--- src/rtl/parking_gate_counter_if.sv ---
// Sensor inputs and occupancy/pulse outputs of the parking gate counter.
// The slave side is the counter; the master side drives the sensors.
interface parking_gate_counter_if #(
   parameter int NUM_GATES = 2,
   parameter int CNT_W     = 5,
   parameter int TOT_W     = 16
);
   logic [NUM_GATES-1:0] sens_a;
   logic [NUM_GATES-1:0] sens_b;
   logic [NUM_GATES-1:0] enter_pulse;
   logic [NUM_GATES-1:0] exit_pulse;
   logic                 reject_pulse;
   logic [CNT_W-1:0]     count;
   logic                 full;
   logic                 empty;
   logic [TOT_W-1:0]     total_in;

   modport master (
      output sens_a,
      output sens_b,
      input  enter_pulse,
      input  exit_pulse,
      input  reject_pulse,
      input  count,
      input  full,
      input  empty,
      input  total_in
   );

   modport slave (
      input  sens_a,
      input  sens_b,
      output enter_pulse,
      output exit_pulse,
      output reject_pulse,
      output count,
      output full,
      output empty,
      output total_in
   );
endinterface

--- src/rtl/parking_gate_counter.sv ---
// Multi-gate parking occupancy counter: per-gate direction FSMs feeding
// a saturating arbiter that merges same-cycle entries and exits.
module parking_gate_counter #(
   parameter int NUM_GATES = 2,
   parameter int CAPACITY  = 16,
   parameter int CNT_W     = $clog2(CAPACITY + 1),
   parameter int TOT_W     = 16
) (
   input  logic                  clk,
   input  logic                  reset,
   parking_gate_counter_if.slave bus
);
   localparam int GW = $clog2(NUM_GATES + 1);
   localparam int SW = ((CNT_W > GW) ? CNT_W : GW) + 1;

   typedef enum logic [2:0] {
      IDLE,
      E1,
      E2,
      E3,
      X1,
      X2,
      X3
   } gate_state_e;

   gate_state_e state_q [NUM_GATES];
   gate_state_e state_d [NUM_GATES];

   logic [NUM_GATES-1:0] ent_done;
   logic [NUM_GATES-1:0] ext_done;
   logic [NUM_GATES-1:0] granted;
   logic                 rejected;

   logic [SW-1:0]    n_exit;
   logic [SW-1:0]    after_exit;
   logic [SW-1:0]    room;
   logic [SW-1:0]    n_acc;
   logic [CNT_W-1:0] count_d;
   logic [CNT_W-1:0] count_q;
   logic [TOT_W-1:0] total_q;

   logic [NUM_GATES-1:0] enter_q;
   logic [NUM_GATES-1:0] exit_q;
   logic                 reject_q;

   // Sensor pair is {a,b}; the exit path mirrors entry with a/b swapped.
   function automatic gate_state_e next_state(
      input gate_state_e s,
      input logic [1:0]  ab
   );
      next_state = s;
      unique case (s)
         IDLE: begin
            if (ab == 2'b10)      next_state = E1;
            else if (ab == 2'b01) next_state = X1;
         end
         E1: begin
            if (ab == 2'b11)      next_state = E2;
            else if (ab != 2'b10) next_state = IDLE;
         end
         E2: begin
            if (ab == 2'b01)      next_state = E3;
            else if (ab == 2'b10) next_state = E1;
            else if (ab == 2'b00) next_state = IDLE;
         end
         E3: begin
            if (ab == 2'b11)      next_state = E2;
            else if (ab != 2'b01) next_state = IDLE;
         end
         X1: begin
            if (ab == 2'b11)      next_state = X2;
            else if (ab != 2'b01) next_state = IDLE;
         end
         X2: begin
            if (ab == 2'b10)      next_state = X3;
            else if (ab == 2'b01) next_state = X1;
            else if (ab == 2'b00) next_state = IDLE;
         end
         X3: begin
            if (ab == 2'b11)      next_state = X2;
            else if (ab != 2'b10) next_state = IDLE;
         end
         default: next_state = IDLE;
      endcase
   endfunction

   always_comb begin
      ent_done = '0;
      ext_done = '0;
      for (int g = 0; g < NUM_GATES; g++) begin
         state_d[g] = next_state(state_q[g],
                                 {bus.sens_a[g], bus.sens_b[g]});
         ent_done[g] = (state_q[g] == E3) &&
                       !bus.sens_a[g] && !bus.sens_b[g];
         ext_done[g] = (state_q[g] == X3) &&
                       !bus.sens_a[g] && !bus.sens_b[g];
      end
   end

   always_ff @(posedge clk) begin
      for (int g = 0; g < NUM_GATES; g++) begin
         if (reset) state_q[g] <= IDLE;
         else       state_q[g] <= state_d[g];
      end
   end

   // Exits drain first so a simultaneous exit frees room for an entry.
   always_comb begin
      n_exit = '0;
      for (int g = 0; g < NUM_GATES; g++)
         n_exit = n_exit + SW'(ext_done[g]);

      after_exit = (SW'(count_q) > n_exit) ?
                   (SW'(count_q) - n_exit) : '0;
      room = SW'(CAPACITY) - after_exit;

      granted  = '0;
      rejected = 1'b0;
      n_acc    = '0;
      for (int g = 0; g < NUM_GATES; g++) begin
         if (ent_done[g]) begin
            if (n_acc < room) begin
               granted[g] = 1'b1;
               n_acc      = n_acc + 1'b1;
            end else begin
               rejected = 1'b1;
            end
         end
      end
      count_d = CNT_W'(after_exit + n_acc);
   end

   always_ff @(posedge clk) begin
      if (reset) begin
         count_q  <= '0;
         total_q  <= '0;
         enter_q  <= '0;
         exit_q   <= '0;
         reject_q <= 1'b0;
      end else begin
         count_q  <= count_d;
         total_q  <= total_q + TOT_W'(n_acc);
         enter_q  <= granted;
         exit_q   <= ext_done;
         reject_q <= rejected;
      end
   end

   assign bus.enter_pulse  = enter_q;
   assign bus.exit_pulse   = exit_q;
   assign bus.reject_pulse = reject_q;
   assign bus.count        = count_q;
   assign bus.total_in     = total_q;
   assign bus.full         = (count_q == CNT_W'(CAPACITY));
   assign bus.empty        = (count_q == '0);

endmodule
--- src/flat_wrapper.sv ---
// flat-port wrapper written by rule: the top's interface ports become plain ports
module parking_gate_counter_flat 
#(
   parameter int NUM_GATES = 2,
   parameter int CAPACITY  = 16,
   parameter int CNT_W     = $clog2(CAPACITY + 1),
   parameter int TOT_W     = 16
)
  (clk, reset, bus_sens_a, bus_sens_b, bus_enter_pulse, bus_exit_pulse, bus_reject_pulse, bus_count, bus_full, bus_empty, bus_total_in);
  parking_gate_counter_if #(.NUM_GATES(NUM_GATES), .CNT_W(CNT_W), .TOT_W(TOT_W)) bus_i ();
  input  logic clk;
  input  logic reset;
  input wire logic [$bits(bus_i.sens_a)-1:0] bus_sens_a;
  input wire logic [$bits(bus_i.sens_b)-1:0] bus_sens_b;
  output wire logic [$bits(bus_i.enter_pulse)-1:0] bus_enter_pulse;
  output wire logic [$bits(bus_i.exit_pulse)-1:0] bus_exit_pulse;
  output wire logic [$bits(bus_i.reject_pulse)-1:0] bus_reject_pulse;
  output wire logic [$bits(bus_i.count)-1:0] bus_count;
  output wire logic [$bits(bus_i.full)-1:0] bus_full;
  output wire logic [$bits(bus_i.empty)-1:0] bus_empty;
  output wire logic [$bits(bus_i.total_in)-1:0] bus_total_in;
  assign bus_i.sens_a = bus_sens_a;
  assign bus_i.sens_b = bus_sens_b;
  assign bus_enter_pulse = bus_i.enter_pulse;
  assign bus_exit_pulse = bus_i.exit_pulse;
  assign bus_reject_pulse = bus_i.reject_pulse;
  assign bus_count = bus_i.count;
  assign bus_full = bus_i.full;
  assign bus_empty = bus_i.empty;
  assign bus_total_in = bus_i.total_in;
  parking_gate_counter #(.NUM_GATES(NUM_GATES), .CAPACITY(CAPACITY), .CNT_W(CNT_W), .TOT_W(TOT_W)) u_core (.clk(clk), .reset(reset), .bus(bus_i));
endmodule
--- config.mk ---
export PLATFORM = asap7
export DESIGN_NAME = parking_gate_counter_flat
export DESIGN_NICKNAME = d
export VERILOG_FILES = /design/src/rtl/parking_gate_counter_if.sv /design/src/rtl/parking_gate_counter.sv /design/src/flat_wrapper.sv
export SDC_FILE = /design/constraint.sdc
export NUM_CORES = 1
export LEC_CHECK = 0
export ABC_CLOCK_PERIOD_IN_PS = 550
export BUFFER_PORTS_ARGS = -buffer_cell BUFx2_ASAP7_75t_R
export CORE_ASPECT_RATIO = 0.6
export CORE_MARGIN = 2.5
export CORE_UTILIZATION = 51
export CORNER = BC
export DETAILED_ROUTE_END_ITERATION = 7
export GPL_ROUTABILITY_DRIVEN = 0
export GPL_TIMING_DRIVEN = 0
export PLACE_DENSITY = 0.83
export SYNTH_ARGS = -nofsm -noshare
export SYNTH_HDL_FRONTEND = slang
export SYNTH_SLANG_ARGS = --single-unit
--- constraint.sdc ---
# times in ps, capacitances in fF
create_clock -name clk -period 550 [get_ports clk]
set_input_delay 55 -clock clk [delete_from_list [all_inputs] [get_ports clk]]
set_output_delay 55 -clock clk [all_outputs]
set_load 0.5 [all_outputs]
--- asap7_excerpts/config.mk ---
# Some lines of asap7/config.mk
# The design's config.mk overrides what is set with ?=.
export DONT_USE_CELLS          = *x1p*_ASAP7* *xp*_ASAP7*
export DONT_USE_CELLS          += SDF* ICG*
export PLACE_DENSITY ?= 0.60
export MIN_ROUTING_LAYER       ?= M2
export MIN_CLK_ROUTING_LAYER   ?= M4
export MAX_ROUTING_LAYER       ?= M7
--- asap7_excerpts/tech.lef ---
# Some lines of asap7/lef/asap7_tech_1x_201209.lef
LAYER M2
  TYPE ROUTING ;
  DIRECTION HORIZONTAL ;
  WIDTH 0.018 ;
  PITCH 0.045 0.036 ;
END M2
LAYER M3
  TYPE ROUTING ;
  DIRECTION VERTICAL ;
  PITCH 0.036 ;
  WIDTH 0.018 ;
END M3
LAYER M4
  TYPE ROUTING ;
  DIRECTION HORIZONTAL ;
  PITCH 0.048 ;
  WIDTH 0.024 ;
END M4
LAYER M5
  TYPE ROUTING ;
  DIRECTION VERTICAL ;
  PITCH 0.048 ;
  WIDTH 0.024 ;
END M5
LAYER M6
  TYPE ROUTING ;
  DIRECTION HORIZONTAL ;
  PITCH 0.064 ;
  WIDTH 0.032 ;
END M6
LAYER M7
  TYPE ROUTING ;
  DIRECTION VERTICAL ;
  PITCH 0.064 ;
  WIDTH 0.032 ;
  TYPE ROUTING ;
  DIRECTION VERTICAL ;
END M7
# Some lines of asap7/lef/asap7sc7p5t_28_R_1x_220121a.lef
SITE asap7sc7p5t
  CLASS CORE ;
  SIZE 0.054 BY 0.270 ;
END asap7sc7p5t
--- asap7_excerpts/setRC.tcl ---
# Some lines of asap7/setRC.tcl
# kohm/um and fF/um, for estimates until the routed wires are extracted.
set_layer_rc -layer M2 -resistance 4.62311E-02 -capacitance 1.84542E-01
set_layer_rc -layer M3 -resistance 3.63251E-02 -capacitance 1.53955E-01
set_layer_rc -layer M4 -resistance 2.03083E-02 -capacitance 1.89434E-01
set_layer_rc -layer M5 -resistance 1.93005E-02 -capacitance 1.71593E-01
set_layer_rc -layer M6 -resistance 1.18619E-02 -capacitance 1.76146E-01
set_layer_rc -layer M7 -resistance 1.25311E-02 -capacitance 1.47030E-01
set_wire_rc -signal -resistance 3.23151E-02 -capacitance 1.73323E-01
set_wire_rc -clock -resistance 5.13971E-02 -capacitance 1.44549E-01
--- asap7_excerpts/cells.lib ---
/* An excerpt, not the whole library; the values are those that the flow read. It holds, for a
   selection of cell families, the type with the most instances after synthesis (run 1). Some cells
   of the worst setup path after layout (run 1) are included. Delay tables are given for some arcs
   of that path, cut to the rows and columns near its slews and loads. Of an arc's conditions, only
   those that set its delay on the path are kept. Further tables are examples, with their first few
   index points only. Units and nominal conditions, the same in each file, are given once. Other
   cells, attributes and tables are omitted. */
/* asap7/lib/NLDM/asap7sc7p5t_AO_RVT_FF_nldm_211120.lib.gz */
library (asap7sc7p5t_AO_RVT_FF_nldm_211120) {
  delay_model : table_lookup;
  capacitive_load_unit (1,ff);
  leakage_power_unit : "1pW";
  time_unit : "1ps";
  voltage_unit : "1V";
  nom_temperature : 0;
  nom_voltage : 0.77;
  operating_conditions (PVT_0P77V_0C) {
    process : 1;
    temperature : 0;
    voltage : 0.77;
  }
  cell (AO21x1_ASAP7_75t_R) {
    area : 0.08748;
    leakage_power () {
      value : 82.0151;
    }
    pin (Y) {
      direction : output;
      function : "(A1 * A2) + (B)";
      max_capacitance : 46.08;
    }
    pin (A1) {
      direction : input;
      capacitance : 0.620008;
    }
    pin (A2) {
      direction : input;
      capacitance : 0.634173;
    }
    pin (B) {
      direction : input;
      capacitance : 0.634463;
    }
  }
}
/* asap7/lib/NLDM/asap7sc7p5t_INVBUF_RVT_FF_nldm_220122.lib.gz */
library (asap7sc7p5t_INVBUF_RVT_FF_nldm_211120) {
  lu_table_template (delay_template_7x7_x1) {
    variable_1 : input_net_transition;
    variable_2 : total_output_net_capacitance;
  }
  cell (BUFx6f_ASAP7_75t_R) {
    area : 0.1458;
    pin (Y) {
      direction : output;
      function : "A";
      max_capacitance : 184.32;
      timing () {
        related_pin : "A";
        timing_sense : positive_unate;
        timing_type : combinational;
        cell_rise (delay_template_7x7_x1) {
          index_1 ("5, 10");
          index_2 ("2.88, 5.76, 11.52");
          values ( \
            "11.1796, 12.8783, 15.8158", \
            "12.7552, 14.4453, 17.3573" \
          );
        }
      }
    }
    pin (A) {
      direction : input;
      capacitance : 1.33316;
    }
  }
  cell (INVx1_ASAP7_75t_R) {
    area : 0.04374;
    leakage_power () {
      value : 32.6162;
    }
    pin (Y) {
      direction : output;
      function : "!A";
      max_capacitance : 46.08;
      timing () {
        related_pin : "A";
        timing_sense : negative_unate;
        timing_type : combinational;
        cell_fall (delay_template_7x7_x1) {
          index_1 ("10, 20, 40");
          index_2 ("1.44, 2.88, 5.76");
          values ( \
            "7.93671, 11.3697, 17.9746", \
            "10.1602, 14.3589, 21.2492", \
            "13.0167, 18.6943, 27.2499" \
          );
        }
      }
    }
    pin (A) {
      direction : input;
      capacitance : 0.683716;
    }
  }
}
/* asap7/lib/NLDM/asap7sc7p5t_OA_RVT_FF_nldm_211120.lib.gz */
library (asap7sc7p5t_OA_RVT_FF_nldm_211120) {
  lu_table_template (delay_template_7x7_x1) {
    variable_1 : input_net_transition;
    variable_2 : total_output_net_capacitance;
  }
  cell (OA211x2_ASAP7_75t_R) {
    area : 0.11664;
    pin (Y) {
      direction : output;
      function : "(A1 * B * C) + (A2 * B * C)";
      max_capacitance : 92.16;
      timing () {
        related_pin : "A2";
        timing_sense : positive_unate;
        timing_type : combinational;
        cell_rise (delay_template_7x7_x1) {
          index_1 ("5, 10, 20");
          index_2 ("1.44, 2.88");
          values ( \
            "18.9111, 21.8162", \
            "20.1129, 22.9737", \
            "22.9453, 25.7867" \
          );
        }
      }
    }
    pin (A1) {
      direction : input;
      capacitance : 0.541166;
    }
    pin (A2) {
      direction : input;
      capacitance : 0.570419;
    }
    pin (B) {
      direction : input;
      capacitance : 0.437017;
    }
    pin (C) {
      direction : input;
      capacitance : 0.447261;
    }
  }
}
/* asap7/lib/NLDM/asap7sc7p5t_SIMPLE_RVT_FF_nldm_211120.lib.gz */
library (asap7sc7p5t_SIMPLE_RVT_FF_nldm_250407) {
  lu_table_template (delay_template_7x7) {
    variable_1 : input_net_transition;
    variable_2 : total_output_net_capacitance;
  }
  cell (AND3x1_ASAP7_75t_R) {
    area : 0.08748;
    cell_leakage_power : 64.4823;
    leakage_power () {
      value : 64.4823;
    }
    pin (Y) {
      direction : output;
      function : "(A * B * C)";
      max_capacitance : 46.08;
    }
    pin (A) {
      direction : input;
      capacitance : 0.653322;
    }
    pin (B) {
      direction : input;
      capacitance : 0.612447;
    }
    pin (C) {
      direction : input;
      capacitance : 0.645417;
    }
  }
  cell (NOR2x1_ASAP7_75t_R) {
    area : 0.08748;
    pin (Y) {
      direction : output;
      function : "(!A * !B)";
      max_capacitance : 46.08;
      timing () {
        related_pin : "B";
        timing_sense : negative_unate;
        timing_type : combinational;
        cell_fall (delay_template_7x7) {
          index_1 ("20, 40");
          index_2 ("0.72, 1.44, 2.88");
          values ( \
            "8.81029, 11.4265, 15.6103", \
            "11.1162, 14.5169, 20.0074" \
          );
        }
      }
    }
    pin (A) {
      direction : input;
      capacitance : 1.08944;
    }
    pin (B) {
      direction : input;
      capacitance : 1.10419;
    }
  }
  cell (OR3x1_ASAP7_75t_R) {
    area : 0.08748;
    cell_leakage_power : 72.8067;
    leakage_power () {
      value : 72.8067;
    }
    pin (Y) {
      direction : output;
      function : "(A) + (B) + (C)";
      max_capacitance : 46.08;
      timing () {
        related_pin : "C";
        timing_sense : positive_unate;
        timing_type : combinational;
        cell_fall (delay_template_7x7) {
          index_1 ("10, 20, 40");
          index_2 ("0.72, 1.44, 2.88, 5.76");
          values ( \
            "20.6325, 23.1986, 27.4568, 34.8433", \
            "22.3352, 24.8895, 29.1497, 36.5426", \
            "24.8863, 27.5249, 31.9081, 39.4055" \
          );
        }
      }
    }
    pin (A) {
      direction : input;
      capacitance : 0.653695;
    }
    pin (B) {
      direction : input;
      capacitance : 0.613187;
    }
    pin (C) {
      direction : input;
      capacitance : 0.646268;
    }
  }
  cell (XNOR2x2_ASAP7_75t_R) {
    area : 0.16038;
    pin (Y) {
      direction : output;
      function : "(A * B) + (!A * !B)";
      max_capacitance : 92.16;
      timing () {
        related_pin : "B";
        timing_sense : negative_unate;
        timing_type : combinational;
        when : "!A";
        cell_fall (delay_template_7x7) {
          index_1 ("10, 20");
          index_2 ("1.44, 2.88");
          values ( \
            "25.7601, 28.3497", \
            "27.6704, 30.2613" \
          );
        }
      }
    }
    pin (A) {
      direction : input;
      capacitance : 1.08224;
    }
    pin (B) {
      direction : input;
      capacitance : 1.01434;
    }
  }
}
/* asap7/lib/NLDM/asap7sc7p5t_SEQ_RVT_FF_nldm_220123.lib */
library (asap7sc7p5t_SEQ_RVT_FF_nldm_220123) {
  power_lut_template (passive_power_template_7x1) {
    variable_1 : input_transition_time;
  }
  cell (DFFHQNx1_ASAP7_75t_R) {
    area : 0.2916;
    leakage_power () {
      value : 150.698;
    }
    pin (QN) {
      direction : output;
      function : "IQN";
      max_capacitance : 46.08;
    }
    pin (CLK) {
      direction : input;
      capacitance : 0.52201;
      internal_power () {
        when : "(!D * !QN)";
        fall_power (passive_power_template_7x1) {
          index_1 ("5, 10, 20");
          values ( \
            "0.729938, 0.724046, 0.718802" \
          );
        }
      }
    }
    pin (D) {
      direction : input;
      capacitance : 0.62135;
    }
    ff (IQN,IQNN) {
      clocked_on : "CLK";
      next_state : "!D";
    }
  }
}
# Yosys cells after proc, flatten, opt, wreduce, memory -nomap -nowiden

Memory sizes are Yosys's and may differ from the RTL's.
Index checks and enable logic that the tools add are counted.

Output and inout bits: 28
Memories: 1
Bits in read-only memories: 0
Bits of input ports: 6
Memory bits (writable): 6
Flip-flop bits (word level): 26
Latch bits: 0

Memory list:

| memory         | words | bits a word | read ports | clocked after Yosys merged registers in | write ports | RTL line                   | text |
|---|---|---|---|---|---|---|---|
| u_core.state_q | 2     | 3           | 2          | 0                                       | 2           | parking_gate_counter.sv:26 | `gate_state_e state_q [NUM_GATES];` |

$mul: 0
Bitwise logic cells: 4
$add $sub $neg: 6
Order comparisons: 3
Equality and inequality tests: 23
Div/mod/pow operators: 0
Reduce and logical (&&, ||, !) cells: 19
Mux-type cells: 44
Shifts and indexed selects: 0

Operator list:

| kind                | count |
|---|---|
| $mux 3              | 28 |
| $pmux 3 s7          | 2 |
| $mux 6              | 4 |
| $eq 3x3->1 const B  | 6 |
| $add 16x6->16       | 1 |
| $eq 3x2->1 const B  | 4 |
| $mux 1              | 10 |
| $eq 2x2->1 const B  | 4 |
| $logic_and 1x1->1   | 8 |
| $add 6x1->6 const B | 1 |
| $eq 3x1->1 const B  | 2 |
| $gt 5x6->1          | 1 |
| $logic_not 3->1     | 2 |
| $lt 1x6->1 const A  | 1 |
| $lt 6x6->1          | 1 |
| $sub 5x6->6         | 1 |
| $sub 5x6->6 const A | 1 |
| $add 5x5->5         | 1 |
| $eq 5x5->1 const B  | 1 |
| $logic_not 5->1     | 1 |
| $eq 2x1->1 const B  | 2 |
| $logic_not 1->1     | 4 |
| $logic_not 2->1     | 2 |
| $ne 2x1->1 const B  | 2 |
| other kinds (5)     | 9 |

# Logic depth before layout (Yosys ltp)

Gate-level depths: netlist (run 1).
An unclocked memory read counts as a cell.

Depth in word-level cells: 15
Gate-level depth with buffers: 22
Mapped depth without buffers: 20

# Worst setup path before layout (run 1)

No wires, ideal clock.

Kind: input-to-reg
From: input bus_sens_b[1]
To: register u_core.total_q[15] (netlist: u_core.bus.total_in[15])
Buffers on the path: 2
Path slack: 3.3 ps
Data arrival time: 531.7 ps
Setup time: 15.0 ps
Cell stages on the path: 20
Cell sequence: BUFx6f OR5x1 BUFx6f XNOR2x1 NOR2x1 FAx1 INVx1 AND3x1 OA21x2 AO21x1 INVx1 FAx1 OR3x1 OR3x1 OR4x1 OR5x1 OR2x2 OR3x1 XNOR2x1 AND2x2

Cells in the longest elaborated chain, start to end: 13
Elaborated cells between the ends (all ways): 16
Classes of those cells: 5 x add/sub; 3 x order compare; 5 x mux; 3 x reduce/logical

Ends and longest elaborated chain:

| element                                          | RTL line                                                 | text |
|---|---|---|
| start: declaration                               | flat_wrapper.sv:14                                       | `input wire logic [$bits(bus_i.sens_b)-1:0] bus_sens_b;` |
| $logic_not 1->1 (*)                              | parking_gate_counter.sv:94, parking_gate_counter.sv:96   |  |
| $logic_and 1x1->1                                | parking_gate_counter.sv:96                               | `!bus.sens_a[g] && !bus.sens_b[g];` |
| $add 1x1->2                                      | parking_gate_counter.sv:111                              | `n_exit = n_exit + SW'(ext_done[g]);` |
| $sub 5x6->6 / $gt 5x6->1 (equally long branches) | parking_gate_counter.sv:114, parking_gate_counter.sv:113 |  |
| $mux 6                                           | parking_gate_counter.sv:113                              | `after_exit = (SW'(count_q) > n_exit) ?` |
| $sub 5x6->6                                      | parking_gate_counter.sv:115                              | `room = SW'(CAPACITY) - after_exit;` |
| $lt 1x6->1                                       | parking_gate_counter.sv:122                              | `if (n_acc < room) begin` |
| $mux 1                                           | parking_gate_counter.sv:122                              |  |
| $mux 6                                           | parking_gate_counter.sv:121                              | `if (ent_done[g]) begin` |
| $add 6x1->6 / $lt 6x6->1 (equally long branches) | parking_gate_counter.sv:124, parking_gate_counter.sv:122 |  |
| $mux 6                                           | parking_gate_counter.sv:122                              |  |
| $mux 6 (*)                                       | parking_gate_counter.sv:121                              |  |
| $add 16x6->16 (*)                                | parking_gate_counter.sv:142                              | `total_q <= total_q + TOT_W'(n_acc);` |
| end signal: assignment                           | parking_gate_counter.sv:142                              |  |
| end: declaration                                 | parking_gate_counter.sv:40                               | `logic [TOT_W-1:0] total_q;` |

Every way passes the cells marked *; elsewhere a longest branch is shown, timed or not.
A chain may end at the register's enable or synchronous reset.

# Cells and area after synthesis (run 1), for the excerpt's cell types

Instances and area:

| library cell     | count | total area (um^2) |
|---|---|---|
| INVx1            | 43    | 1.881 |
| DFFHQNx1         | 32    | 9.331 |
| AND3x1           | 19    | 1.662 |
| OR3x1            | 14    | 1.225 |
| AO21x1           | 10    | 0.875 |
| NOR2x1           | 10    | 0.875 |
| XNOR2x2          | 8     | 1.283 |
| BUFx6f           | 5     | 0.729 |
| OA211x2          | 3     | 0.350 |
| other types (20) | 81    | 9.040 |
| all cells        | 225   | 27.250 |

# Slew, load and delay along the final worst setup path (run 1)

With extracted wires. A load is pins plus wire; the timer also models wire resistance, so a delay can differ from the table's value at that load.

Kind: reg-to-reg
Launch clock arrival: 38.6 ps

Arc by arc:

| library cell | pins      | edges        | wire delay to the input (ps) | slew at the input (ps) | fanout | output load (fF) | arc delay (ps) |
|---|---|---|---|---|---|---|---|
| DFFHQNx1     | CLK to QN | rise to rise | 0.0                          | 26.6                   | 4      | 3.23             | 48.9 |
| INVx1        | A to Y    | rise to fall | 0.3                          | 28.3                   | 4      | 2.57             | 15.1 |
| OR5x1        | B to Y    | fall to fall | 0.2                          | 19.3                   | 1      | 1.58             | 34.1 |
| BUFx6f       | A to Y    | fall to fall | 0.2                          | 16.6                   | 5      | 6.68             | 16.9 |
| XNOR2x1      | B to Y    | fall to rise | 1.3                          | 10.7                   | 3      | 3.91             | 17.1 |
| NOR2x1       | B to Y    | rise to fall | 0.3                          | 28.5                   | 1      | 2.28             | 15.4 |
| FAx1         | B to CON  | fall to rise | 0.1                          | 18.6                   | 2      | 1.95             | 25.4 |
| BUFx3        | A to Y    | rise to rise | 0.2                          | 39.7                   | 4      | 3.64             | 21.6 |
| XNOR2x2      | B to Y    | rise to fall | 0.6                          | 11.9                   | 2      | 1.55             | 26.3 |
| AND3x1       | C to Y    | fall to fall | 0.1                          | 9.4                    | 4      | 3.76             | 20.0 |
| INVx1        | A to Y    | fall to rise | 0.7                          | 22.3                   | 1      | 0.61             | 8.5 |
| OA211x2      | A2 to Y   | rise to rise | 0.0                          | 9.8                    | 1      | 1.36             | 19.9 |
| BUFx6f       | A to Y    | rise to rise | 0.0                          | 9.8                    | 8      | 9.80             | 16.0 |
| FAx1         | B to CON  | rise to fall | 1.3                          | 14.4                   | 2      | 1.57             | 18.4 |
| OR3x1        | C to Y    | fall to fall | 0.1                          | 25.6                   | 4      | 3.50             | 31.5 |
| OR3x2        | C to Y    | fall to fall | 0.1                          | 23.1                   | 5      | 4.57             | 32.9 |
| OR4x1        | A to Y    | fall to fall | 0.4                          | 19.4                   | 4      | 3.27             | 33.7 |
| OR5x1        | E to Y    | fall to fall | 0.5                          | 23.7                   | 3      | 2.97             | 42.6 |
| OR2x2        | B to Y    | fall to fall | 0.5                          | 23.9                   | 4      | 3.62             | 25.0 |
| OR3x1        | C to Y    | fall to fall | 0.3                          | 14.0                   | 2      | 2.59             | 27.2 |
| XNOR2x1      | B to Y    | fall to rise | 0.2                          | 18.4                   | 1      | 0.69             | 10.1 |
| AND2x2       | B to Y    | rise to rise | 0.1                          | 12.9                   | 1      | 0.67             | 15.5 |

Data arrival time: 568.5 ps
Required time: 581.4 ps
Path slack: 13.0 ps

==> summary.md, run 1 <==
| Metric | Value |
|---|---|
| Clock Sinks | 32 |
| CORE AREA | 50.74 sq um |
| Worst-Margin Slew | ~77 ps |
| Area share of fa/ha/maj cells after synthesis | roughly 2.2% |
| Area growth syn-to-layout | 18.73% |
| R2R Path End | u_core.bus.total_in[15] |
| Internal Power | 0.1438 mW |
| XOR/XNOR share of the synthesized area | a little under a tenth |
| Hold_buf cts | 0 |
| Compound-Gate Fraction of Synth Area | roughly 13% |
| R2r worst-path depth | 21 |
| Via Count | between 2,000 and 2,500 |
| Hold path startpoint | bus_sens_b[0] |
| Hold Path Depth | 3 |
| Syn Inst Count | around 230 |
| Hold Slack | 33.01 ps |
| Crit end category | register |
| Port bufs | 31 |
| Crit path launch | u_core.state_q[0][0] |
| Hold Crit Class | input pin to register |
| # rows | 20 |
| M3 WL post-DR | roughly 230 um |
| Clock buffer depth | 2 |
| CP arrival | ~570 ps |
| Final Max Slew Viols | 0 |
| Avg Vias per Cell | 6.523 |
| Main combinational cell family by area after synthesis | simple AND/OR/NAND/NOR gates |
| DR pass1 iterations | 3 |
| Flop pwr share | 47.9% |
| Hold Crit Endpoint | u_core.state_q[0][1] |
| HPWL after DPL | between 400 and 500 um |
| Crit Path Category | register to register |
| Initial core utilization | 53.71% |
| Fmax achieved | 1862 MHz |
| Mapped Area | about 27 sq um |
| Overflow after GRT | 0 |
| Comb power frac | approximately 7% |
| Switching share of power | between 20% and 30% |
| Most frequent cells in the layout | INVx1 (43), BUFx2 (40), DFFHQNx1 (32) |
| Number of synthesized register bits | 32 |
| Clk_skew | 4.071 ps |
| Setup violators final | 0 |
| Reg-to-reg setup timing slack | 13 ps |
| Tot Pwr | 0.1853 mW |
| Mapped Nets | 234 |
| I/O pin count | 34 |
| DRT M2 WL | roughly 220 um |
| First-pass GRT wire length | roughly 850 um |
| Sequential fraction of the synthesis area | 34.24% |
| ANT nets after route | 0 |
| Number of global-route vias before repair | approximately 1,800 |
| Pin count of the biggest net entering global routing | 12 |
| FF-to-FF Start | u_core.state_q[0][0] |
| Syn avg cell area | ~0.12 sq um |
| M4 wire len | ~58 um |
| Clk pwr share | 45.1% |
| Max cap viols | 0 |
| Antenna Diode Count | 0 |
| Drt drc | 0 |
| H-tree depth | 2 |
| Status | completed |
| Reg clk slew, reported paths | around 27 ps |
| Fin crit period | 537.0 ps |
| Total Routed Length | around 540 um |
| Worst rel slew slack | 75.85% |
| CTS tree | done |
| Worst skew pair latency | approximately 40 ps |
| Final period util | between 90% and 100% |
| Simple-gate share of the synthesized area | a little under a third |
| Full die area | about 150 sq um |
| Starting DRT DRC Count | 85 |
| Leakage | approximately 22 nW |
| Ys Warns | 1 |
| TritonCTS Buffers | 5 |
| Distinct cells, synth | 29 |
| Die Ht | about 11 um |
| Die Wd | 14.44 um |
| Crit path required time | 581 ps |
| VDD IR-drop max | about 0.0021 V |
| Avg WL per Cell | about 1.7 um |
| Final hold viol count | 0 |
| Ratio of cells with drive above 1 in the final layout | a little over a third |
| Nets | between 200 and 300 |
| Crit-path max FO | 8 |
| Total net switching power | between 0.04 and 0.05 mW |
| CTS root buffer | BUFx2 |
| Commonest non-fill, non-tap cell in the layout | INVx1 |
| Total Routing Usage GR | 4.264% |
| Element type at the critical path start | register |
| Power per cell area | about 5700 nW/um^2 |
==> timing repair <==
| item | CTS | global route |
|---|---|---|
| setup buffers | 2 | 4 |
| resized for setup | 1 | 2 |
| setup endpoints to repair | 3 | 1 |
| pin swaps | 2 | 1 |
| cloned | 0 | 0 |
==> kinds of logic after synthesis <==
group	count (synthesis)
simple gates	90
fa+ha+maj	3
flops	32
xor+xnor	15
buf+inv	53
compound gates	32
==> final cells by class <==
cell class | instances | area, sq um
plain buffers | 10 | 1.108
clock buffers | 7 | 1.035
clock inverters | 1 | 0.07290
fillers | 291 | 18.39
inverters | 43 | 1.881
multi-input cells | 140 | 14.97
flip-flops and latches | 32 | 9.331
well taps | 40 | 1.166
repair buffers | 37 | 2.785
==> power by group through the flow <==
stage	clock network [mW]	registers [mW]	logic [mW]
after floorplan	0	0.0922	0.0105
after global placement	0	0.0923	0.0123
after detailed placement	0	0.0923	0.0124
after CTS	0.0840	0.0887	0.0125
after global routing	0.0870	0.0887	0.0136
final	0.0837	0.0887	0.0130
==> per-stage QoR <==
stage | setup WS [ps] | util (%) | TNS, ps | instance area (sq um) | instances
global placement | -31.33 | 60.46 | -59.24 | 30.68 | 296
CTS | 4.041 | 63.02 | 0 | 31.97 | 306
floorplan | 3.260 | - | 0 | 27.25 | 225
finish | 12.96 | 63.76 | 0 | 32.35 | 310
detailed placement | -39.37 | 60.46 | -81.06 | 30.68 | 296
global route | -0.8562 | 63.76 | -0.8562 | 32.35 | 310
==> synth_stat cells <==
cell,count,area share [%]
NOR3x1,1,0.59
XNOR2x2,8,4.7
OR5x1,4,1.7
INVx1,43,6.9
AO211x2,1,0.86
OR3x1,14,4.5
DFFHQNx1,32,34
BUFx6f,5,2.7
XNOR2x1,4,2.6
OA211x2,3,1.3
NAND3x1,1,0.59
AOI21x1,5,2.1
AND5x1,2,0.86
FAx1,3,2.2
AND3x1,19,6.1
OAI21x1,7,3.0
AO21x1,10,3.2
XOR2x2,3,1.8
BUFx3,1,0.32
OR3x2,1,0.37
AO32x1,2,0.86
OR4x1,6,2.2
NOR2x1,10,3.2
AND4x1,4,1.5
NAND2x1,9,2.9
BUFx2,4,1.1
AND2x2,16,5.1
OR2x2,3,0.96
OA21x2,4,1.5
==> routing by layer <==
layer | part of all wire, % | up-vias | GRT usage, %
M6 | 0 | 0 | 0
M4 | 11 | 28 | 1.873
M2 | 41 | 1062 | 9.541
M1 | - | 812 | -
M3 | 43 | 120 | 7.475
M5 | 5.6 | 0 | 2.090
M7 | 0 | - | 0
==> worst max path at each step <==
| stage | to | slack [ps] |
|---|---|---|
| finish | u_core.bus.total_in[15] | 13 |
| global route | u_core.bus.total_in[15] | -0.9 |
| CTS | u_core.bus.total_in[15] | 4 |
| detailed placement | u_core.bus.total_in[15] | -39 |
| global placement | u_core.bus.total_in[15] | -31 |
| floorplan | u_core.bus.total_in[15] | 3 |
==> critical path, cell delays in order (launching register included) <==
cell and delay, ps:
DFFHQNx1 49, INVx1 15, OR5x1 34, BUFx6f 17, XNOR2x1 17, NOR2x1 15
FAx1 25, BUFx3 22, XNOR2x2 26, AND3x1 20, INVx1 9, OA211x2 20
BUFx6f 16, FAx1 18, OR3x1 31, OR3x2 33, OR4x1 34, OR5x1 43
OR2x2 25, OR3x1 27, XNOR2x1 10, AND2x2 15
==> flip-flops by register name, indices dropped and copies added, names as in the netlist <==
register                 flops
u_core.bus.count             5
u_core.bus.enter_pulse       2
u_core.bus.total_in         16
u_core.state_q               6
u_core.bus.reject_pulse      1
u_core.bus.exit_pulse        2
No activity file was read; power rests on OpenSTA's default activity.
==> run 2, diff against run 1 <==
--- a/config.mk
+++ b/config.mk
@@ -7,14 +7,16 @@
 export LEC_CHECK = 0
 export ABC_CLOCK_PERIOD_IN_PS = 550
 export BUFFER_PORTS_ARGS = -buffer_cell BUFx2_ASAP7_75t_R
+export CELL_PAD_IN_SITES_DETAIL_PLACEMENT = 0
+export CELL_PAD_IN_SITES_GLOBAL_PLACEMENT = 1
 export CORE_ASPECT_RATIO = 0.6
 export CORE_MARGIN = 2.5
-export CORE_UTILIZATION = 51
+export CORE_UTILIZATION = 40
 export CORNER = BC
 export DETAILED_ROUTE_END_ITERATION = 7
 export GPL_ROUTABILITY_DRIVEN = 0
 export GPL_TIMING_DRIVEN = 0
-export PLACE_DENSITY = 0.83
+export PLACE_DENSITY = 0.84
 export SYNTH_ARGS = -nofsm -noshare
 export SYNTH_HDL_FRONTEND = slang
 export SYNTH_SLANG_ARGS = --single-unit
==> summary.md, run 2 (synthesis gave the netlist of run 1 again) <==
| Metric | Value |
|---|---|
| Tot Pwr | 0.1837 mW (-0.90%) |
| Initial core utilization | 43.34% (-10 points) |
| # rows | 22 (+10%) |
| Overflow after GRT | 0 (unchanged) |
| Clock Sinks | 32 (unchanged) |
| Final period util | 96.07% (-1.6 points) |
| CTS tree | done |
| DRT M2 WL | 236 um (+7.8%) |
| CP arrival | 560 ps (-9 ps) |
| Avg WL per Cell | 1.667 um (-4.3%) |
| Power per cell area | 5682 nW/um^2 (-0.81%) |
| Crit-path max FO | 8 (unchanged) |
| Element type at the critical path start | register |
| Avg Vias per Cell | 6.183 (-5.2%) |
| HPWL after DPL | 416.3 um (-0.79%) |
| Leakage | 22.13 nW (-0.83%) |
| Largest register FFs | 16 (unchanged) |
| First-pass GRT wire length | 850 um (+0.35%) |
| Nets | 276 (-0.72%) |
| CTS root buffer | BUFx2 |
| Setup violators final | 0 (unchanged) |
| Status | completed |
| Crit path required time | 582 ps (about the same) |
| Worst rel slew slack | 77.40% (+1.5 points) |
| CP Capture Point | u_core.bus.total_in[15] |
| Fmax achieved | 1893 MHz (+1.6%) |
| Number of global-route vias before repair | 1,759 (-1.8%) |
| Reg clk slew, reported paths | 23 ps (-3 ps) |
| R2R Path End | u_core.bus.total_in[15] |
| Antenna Diode Count | 0 (unchanged) |
| Final Max Slew Viols | 0 (unchanged) |
| Hold path startpoint | bus_sens_b[0] |
| FF-to-FF Start | u_core.state_q[1][0] |
| Final core utilization | 51.41% (-12 points) |
| RSZ-0062 raised after global routing | false |
| Max cap viols | 0 (unchanged) |
| Commonest non-fill, non-tap cell in the layout | INVx1 |
| Reg-to-reg setup timing slack | 22 ps (+9 ps) |
| Crit path launch | u_core.state_q[1][0] |
| Crit end category | register |
| Worst-Margin Slew | 72.33 ps (-4.947 ps) |
| Area growth syn-to-layout | 18.62% (about the same) |
| Port bufs | 31 (unchanged) |
| Hold Crit Class | input pin to register |
| Most frequent cells in the layout | INVx1 (43), BUFx2 (40), DFFHQNx1 (32) |
| Total Routing Usage GR | 3.676% (-0.59 points) |
| ANT nets after route | 0 (unchanged) |
| CORE AREA | 62.87 sq um (+24%) |
| Fin crit period | 528.4 ps (-8.673 ps) |
| Clock buffer depth | 2 (unchanged) |
| Die Ht | 11.39 um (+6.9%) |
| Worst skew pair latency | 39 ps (about the same) |
| Hold_buf cts | 0 (unchanged) |
| M3 WL post-DR | 206 um (-11%) |
| Clk_skew | 3.354 ps (-0.7175 ps) |
| Die Wd | 15.66 um (+8.4%) |
| M4 wire len | 46 um (-21%) |
| Total Routed Length | 520 um (-3.7%) |
| R2r worst-path depth | 21 (unchanged) |
| Ratio of cells with drive above 1 in the final layout | 36.19% (+0.27 points) |
| DR pass1 iterations | 3 (unchanged) |
| H-tree depth | 2 (unchanged) |
| TritonCTS Buffers | 5 (unchanged) |
| Crit Path Category | register to register |
| Via Count | 1,929 (-4.6%) |
| I/O pin count | 34 (unchanged) |
| Full die area | 178.4 sq um (+16%) |
| Starting DRT DRC Count | 16 (-81%) |
| Drt drc | 0 (unchanged) |
| VDD IR-drop max | 0.003256 V (+53%) |
| Pin count of the biggest net entering global routing | 12 (unchanged) |
| Final hold viol count | 0 (unchanged) |
==> run 2: cell types whose count changed in the layout (fill, tap and decap cells not counted), sizes merged <==
cell,previous run,this run
BUF,54,52
==> run 2: area by class of cell <==
type	count	area [sq um]
Clock buffer	7	1.035
Buffer	10	1.108
Fill cell	336	30.55
Inverter	43	1.881
Sequential cell	32	9.331
Multi-Input combinational cell	140	15.00
Clock inverter	1	0.07290
Tap cell	44	1.283
Timing Repair Buffer	35	2.610
==> run 2: power by group <==
part	total, mW	internal [mW]	switching (mW)
clock network	0.0823	0.0495	0.0328
registers	0.0886	0.0880	0.000564
logic	0.0127	0.00600	0.00674
==> run 2: worst min path at each step <==
| stage | endpoint | slack, ps | cells after the start |
|---|---|---|---|
| floorplan | u_core.bus.total_in[11] | 46 | 2 |
| global placement | u_core.bus.total_in[12] | 47 | 2 |
| detailed placement | u_core.bus.total_in[12] | 48 | 2 |
| CTS | u_core.state_q[0][1] | 34 | 3 |
| global route | u_core.state_q[0][1] | 33 | 3 |
| finish | u_core.state_q[0][1] | 34 | 3 |
==> run 2: metal layers <==
layer	share of wire, %	GRT usage (%)	vias to the layer above
M4	8.8	1.883	27
M1	-	-	808
M2	45	8.877	1007
M5	6.0	1.475	0
M6	0	0	0
M7	0	0	-
M3	40	5.811	87
==> run 2: worst max-delay path, stage by stage (launching register included) <==
cell and delay [ps]:
DFFHQNx1 47, INVx1 15, OR5x1 31, BUFx6f 17
XNOR2x1 17, NOR2x1 14, FAx1 22, BUFx3 21
XNOR2x2 26, AND3x1 19, INVx1 8, OA211x2 20
BUFx6f 16, FAx1 22, OR3x2 33, OR3x2 32
OR4x2 40, OR5x1 36, OR2x2 25, OR3x1 27
XNOR2x1 10, AND2x2 16
==> run 2: timing repair <==
| item | in CTS | in global routing |
|---|---|---|
| resized for setup | 1 | 4 |
| setup buffers | 2 | 2 |
| pin swaps | 2 | 3 |
| setup endpoints to repair | 3 | 1 |
==> run 2: per-stage QoR <==
stage               setup TNS, ps  instance area, sq um  setup slack, ps  instances  hold WS, ps
finish                          0                 32.32            21.63        312        34.42
CTS                             0                 32.09            2.662        310        33.66
detailed placement         -85.65                 30.79           -40.48        300        47.72
global route                    0                 32.32            1.147        312        33.16
floorplan                       0                 27.25            3.260        225        45.86
global placement           -76.74                 30.79           -37.24        300        47.48
==> run 3, diff against run 2 <==
--- a/config.mk
+++ b/config.mk
@@ -5,6 +5,7 @@
 export SDC_FILE = /design/constraint.sdc
 export NUM_CORES = 1
 export LEC_CHECK = 0
+export ABC_AREA = 1
 export ABC_CLOCK_PERIOD_IN_PS = 550
 export BUFFER_PORTS_ARGS = -buffer_cell BUFx2_ASAP7_75t_R
 export CELL_PAD_IN_SITES_DETAIL_PLACEMENT = 0
@@ -13,10 +14,10 @@
 export CORE_MARGIN = 2.5
 export CORE_UTILIZATION = 40
 export CORNER = BC
+export CTS_BUF_LIST = BUFx16f_ASAP7_75t_R
 export DETAILED_ROUTE_END_ITERATION = 7
-export GPL_ROUTABILITY_DRIVEN = 0
 export GPL_TIMING_DRIVEN = 0
-export PLACE_DENSITY = 0.84
+export PLACE_DENSITY = 0.83
 export SYNTH_ARGS = -nofsm -noshare
 export SYNTH_HDL_FRONTEND = slang
 export SYNTH_SLANG_ARGS = --single-unit
==> summary.md, run 3 <==
| Metric | Value |
|---|---|
| Status | completed |
| Ratio of cells with drive above 1 in the final layout | 38.83% (+2.6 points) |
| Clock buffer depth | 2 (unchanged) |
| Starting DRT DRC Count | 27 (+11) |
| Antenna Diode Count | 0 (unchanged) |
| Worst rel slew slack | 76.51% (-0.89 points) |
| Mapped Nets | 269 (+15%) |
| Worst-Margin Slew | 75.18 ps (+2.849 ps) |
| Pre-CTS WS | -36.74 ps (+3.734 ps) |
| VDD IR-drop max | 0.002980 V (-8.5%) |
| Comb power frac | 8.9% (+2.0 points) |
| Crit path top cell by count | NOR2x1 |
| Final hold viol count | 0 (unchanged) |
| CTS root buffer | BUFx16f |
| Avg WL per Cell | 1.709 um (+2.5%) |
| Fin crit period | 524.4 ps (-4.000 ps) |
| HPWL after DPL | 490.4 um (+18%) |
| Flop pwr share | 38.7% (-9.5 points) |
| Number of global-route vias before repair | 2,003 (+14%) |
| Full die area | 191.8 sq um (+7.5%) |
| DRT M2 WL | 277 um (+17%) |
| Clk_skew | 2.333 ps (-1.021 ps) |
| RSZ-0062 raised after global routing | false |
| Max cap viols | 0 (unchanged) |
| Leakage | 25.96 nW (+17%) |
| CTS tree | done |
| First-pass GRT wire length | 978 um (+15%) |
| Fmax achieved | 1907 MHz (+0.76%) |
| Clock Sinks | 32 (unchanged) |
| Final Max Slew Viols | 0 (unchanged) |
| CP arrival | 546 ps (-14 ps) |
| Worst skew pair latency | 32 ps (-7 ps) |
| Drt drc | 0 (unchanged) |
| Hold Crit Class | register to register |
| Largest register FFs | 16 (unchanged) |
| Port bufs | 31 (unchanged) |
| ANT nets after route | 0 (unchanged) |
| Total net switching power | 0.05689 mW (+42%) |
| M3 WL post-DR | 259 um (+26%) |
| Syn Inst Count | 260 (+16%) |
| Area growth syn-to-layout | 21.59% |
| Hold_buf cts | 0 (unchanged) |
| Max stage delay on crit path | 49 ps (+2 ps) |
| Nets | 317 (+15%) |
| RePlAce Congestion | about 0.51 |
| Clk pwr share | 52.4% (+7.6 points) |
| Crit path required time | 572 ps (-10 ps) |
| Pin count of the biggest net entering global routing | 11 (-1) |
| Crit-path max FO | 5 (-3) |
| Internal Power | 0.1845 mW (+29%) |
| DR pass1 iterations | 2 (-1) |
| Asr flop ratio synth | 0% (unchanged) |
| M4 wire len | 45 um (-2.2%) |
| Synth top area share | 30.51% (-3.7 points) |
| Distinct cells, synth | 28 (-3.4%) |
| Top post-synthesis cells by count | INVx1 (46), DFFHQNx1 (32), NAND2x1 (27), NOR2x1 (25), OAI21x1 (17) |
| Ys Warns | 1 (unchanged) |
| Die Wd | 16.29 um (+4.0%) |
| Element type at the critical path start | register |
| Synth Flop Type | DFFHQNx1 |
| Most frequent cells in the layout | INVx1 (45), BUFx2 (34), NAND2x1 (26), DFFHQNx1 (26), NOR2x1 (25) |
| H-tree depth | 2 (unchanged) |
| Via Count | 2,212 (+15%) |
| Number of synthesized register bits | 32 (unchanged) |
| Setup violators final | 0 (unchanged) |
| Switching share of power | 23.56% (+1.7 points) |
| Slowest library cell on the worst path | DFFHQNx2 |
| TritonCTS Buffers | 5 (unchanged) |
| Reg clk slew, reported paths | 9 ps (-15 ps) |
| Setup TNS | 0 ps (unchanged) |
| Area leader, netlist | DFFHQNx1 |
| Crit end category | register |
| Crit Path Category | register to register |
| Avg Vias per Cell | 6.196 (+0.22%) |
| Total Routing Usage GR | 3.915% (+0.24 points) |
| Overflow after GRT | 0 (unchanged) |
| Final period util | 95.34% (-0.73 points) |
| I/O pin count | 34 (unchanged) |
| Die Ht | 11.77 um (+3.3%) |
| Syn avg cell area | 0.1176 sq um (-2.9%) |
| Dominant cells by area after synthesis | DFFHQNx1 (31%), NAND2x1 (7.7%), NOR2x1 (7.1%), INVx1 (6.6%), OAI21x1 (6.5%) |
| CORE AREA | 72.78 sq um (+16%) |
| Mapped Area | 30.59 sq um (+12%) |
| Initial core utilization | 42.03% (-1.3 points) |
| Fin worst setup slack | 25.63 ps (+4.000 ps) |
| # rows | 24 (+9.1%) |
| Power per cell area | 6491 nW/um^2 (+14%) |
| Total Routed Length | 610 um (+17%) |
| Sequential fraction of the synthesis area | 30.51% (-3.7 points) |
| Commonest non-fill, non-tap cell in the layout | INVx1 |
| Count leader, synth | INVx1 |
## run 3: cell count changes in the layout (fill, tap and decap cells not counted), moves of 6 or more
cell / before / now
BUFx2: 40 / 34
OAI21x1: 7 / 17
OA21x2: 4 / 13
INVx2: 0 / 10
NOR2x2: 0 / 10
OR3x1: 12 / 0
NAND2x1: 9 / 26
DFFHQNx1: 32 / 26
AND2x2: 16 / 8
XNOR2x2: 8 / 1
DFFHQNx2: 0 / 6
NOR2x1: 10 / 25
AOI21x1: 5 / 15
## run 3: per-layer routing
metal / share of wire, % / GRT usage, % / up-vias
M7: 0 / 0 / -
M6: 0 / 0 / 0
M5: 4.4 / 1.572 / 0
M4: 7.4 / 1.370 / 27
M3: 42 / 6.551 / 105
M2: 45 / 9.619 / 1175
M1: - / - / 905
## run 3: logic make-up (layout without fill, tap and decap cells)
family                   count (synthesis)  in the layout  synth area share, %
adder cells (fa/ha/maj)                  3              3                2.002
XOR/XNOR                                 4              4                2.097
buffers and inverters                   62            111                10.49
AND/OR/NAND/NOR                         99             99                33.56
AO/OA/AOI/OAI                           60             60                21.35
flip-flops                              32             32                30.51
## run 3: worst paths after layout
| check | cells after the start | end | slack [ps] | start |
|---|---|---|---|---|
| max | 28 | u_core.bus.total_in[15] | 26 | u_core.state_q[0][0] |
| min | 1 | u_core.bus.total_in[14] | 45 | u_core.bus.total_in[14] |
| max reg2reg | 28 | u_core.bus.total_in[15] | 26 | u_core.state_q[0][0] |
| min reg2reg | 1 | u_core.bus.total_in[14] | 45 | u_core.bus.total_in[14] |
## run 3: area by class of cell
cell class | count | area (sq um)
Tap cell | 48 | 1.400
Clock inverter | 3 | 0.1895
Inverter | 58 | 2.858
Sequential cell | 32 | 9.419
Multi-Input combinational cell | 166 | 18.11
Buffer | 4 | 0.3645
Clock buffer | 5 | 1.604
Fill cell | 391 | 35.59
Timing Repair Buffer | 41 | 3.251
## run 3: critical path, delay by kind of cell (launching register included)
kind	cells	cell delay, ps
flops	1	49
buf+inv	5	69
fa+ha+maj	2	45
compound gates	7	108
simple gates	14	235
## run 3: power by group through the flow
stage,clock [mW],combinational (mW),sequential [mW]
2_1_floorplan,0,0.0177,0.0950
3_3_place_gp,0,0.0203,0.0953
3_5_place_dp,0,0.0204,0.0953
4_1_cts,0.126,0.0205,0.0936
5_1_grt,0.129,0.0226,0.0937
6_report,0.126,0.0215,0.0935
## run 3: timing repair
item	CTS	global route
setup buffers	4	6
endpoints found under the setup margin	2	3
resized for setup	4	4
pin swaps	1	3
## run 3: stage by stage
stage	total power [mW]	util, %	hold slack (ps)	instances	cell area, sq um
after global routing	0.2454	51.10	47.92	357	37.19
after CTS	0.2406	50.08	45.73	351	36.45
after global placement	0.1156	47.06	44.31	339	34.25
after detailed placement	0.1157	47.06	45.48	339	34.25
final	0.2414	51.10	45.14	357	37.19
after floorplan	0.1128	-	43.16	260	30.59
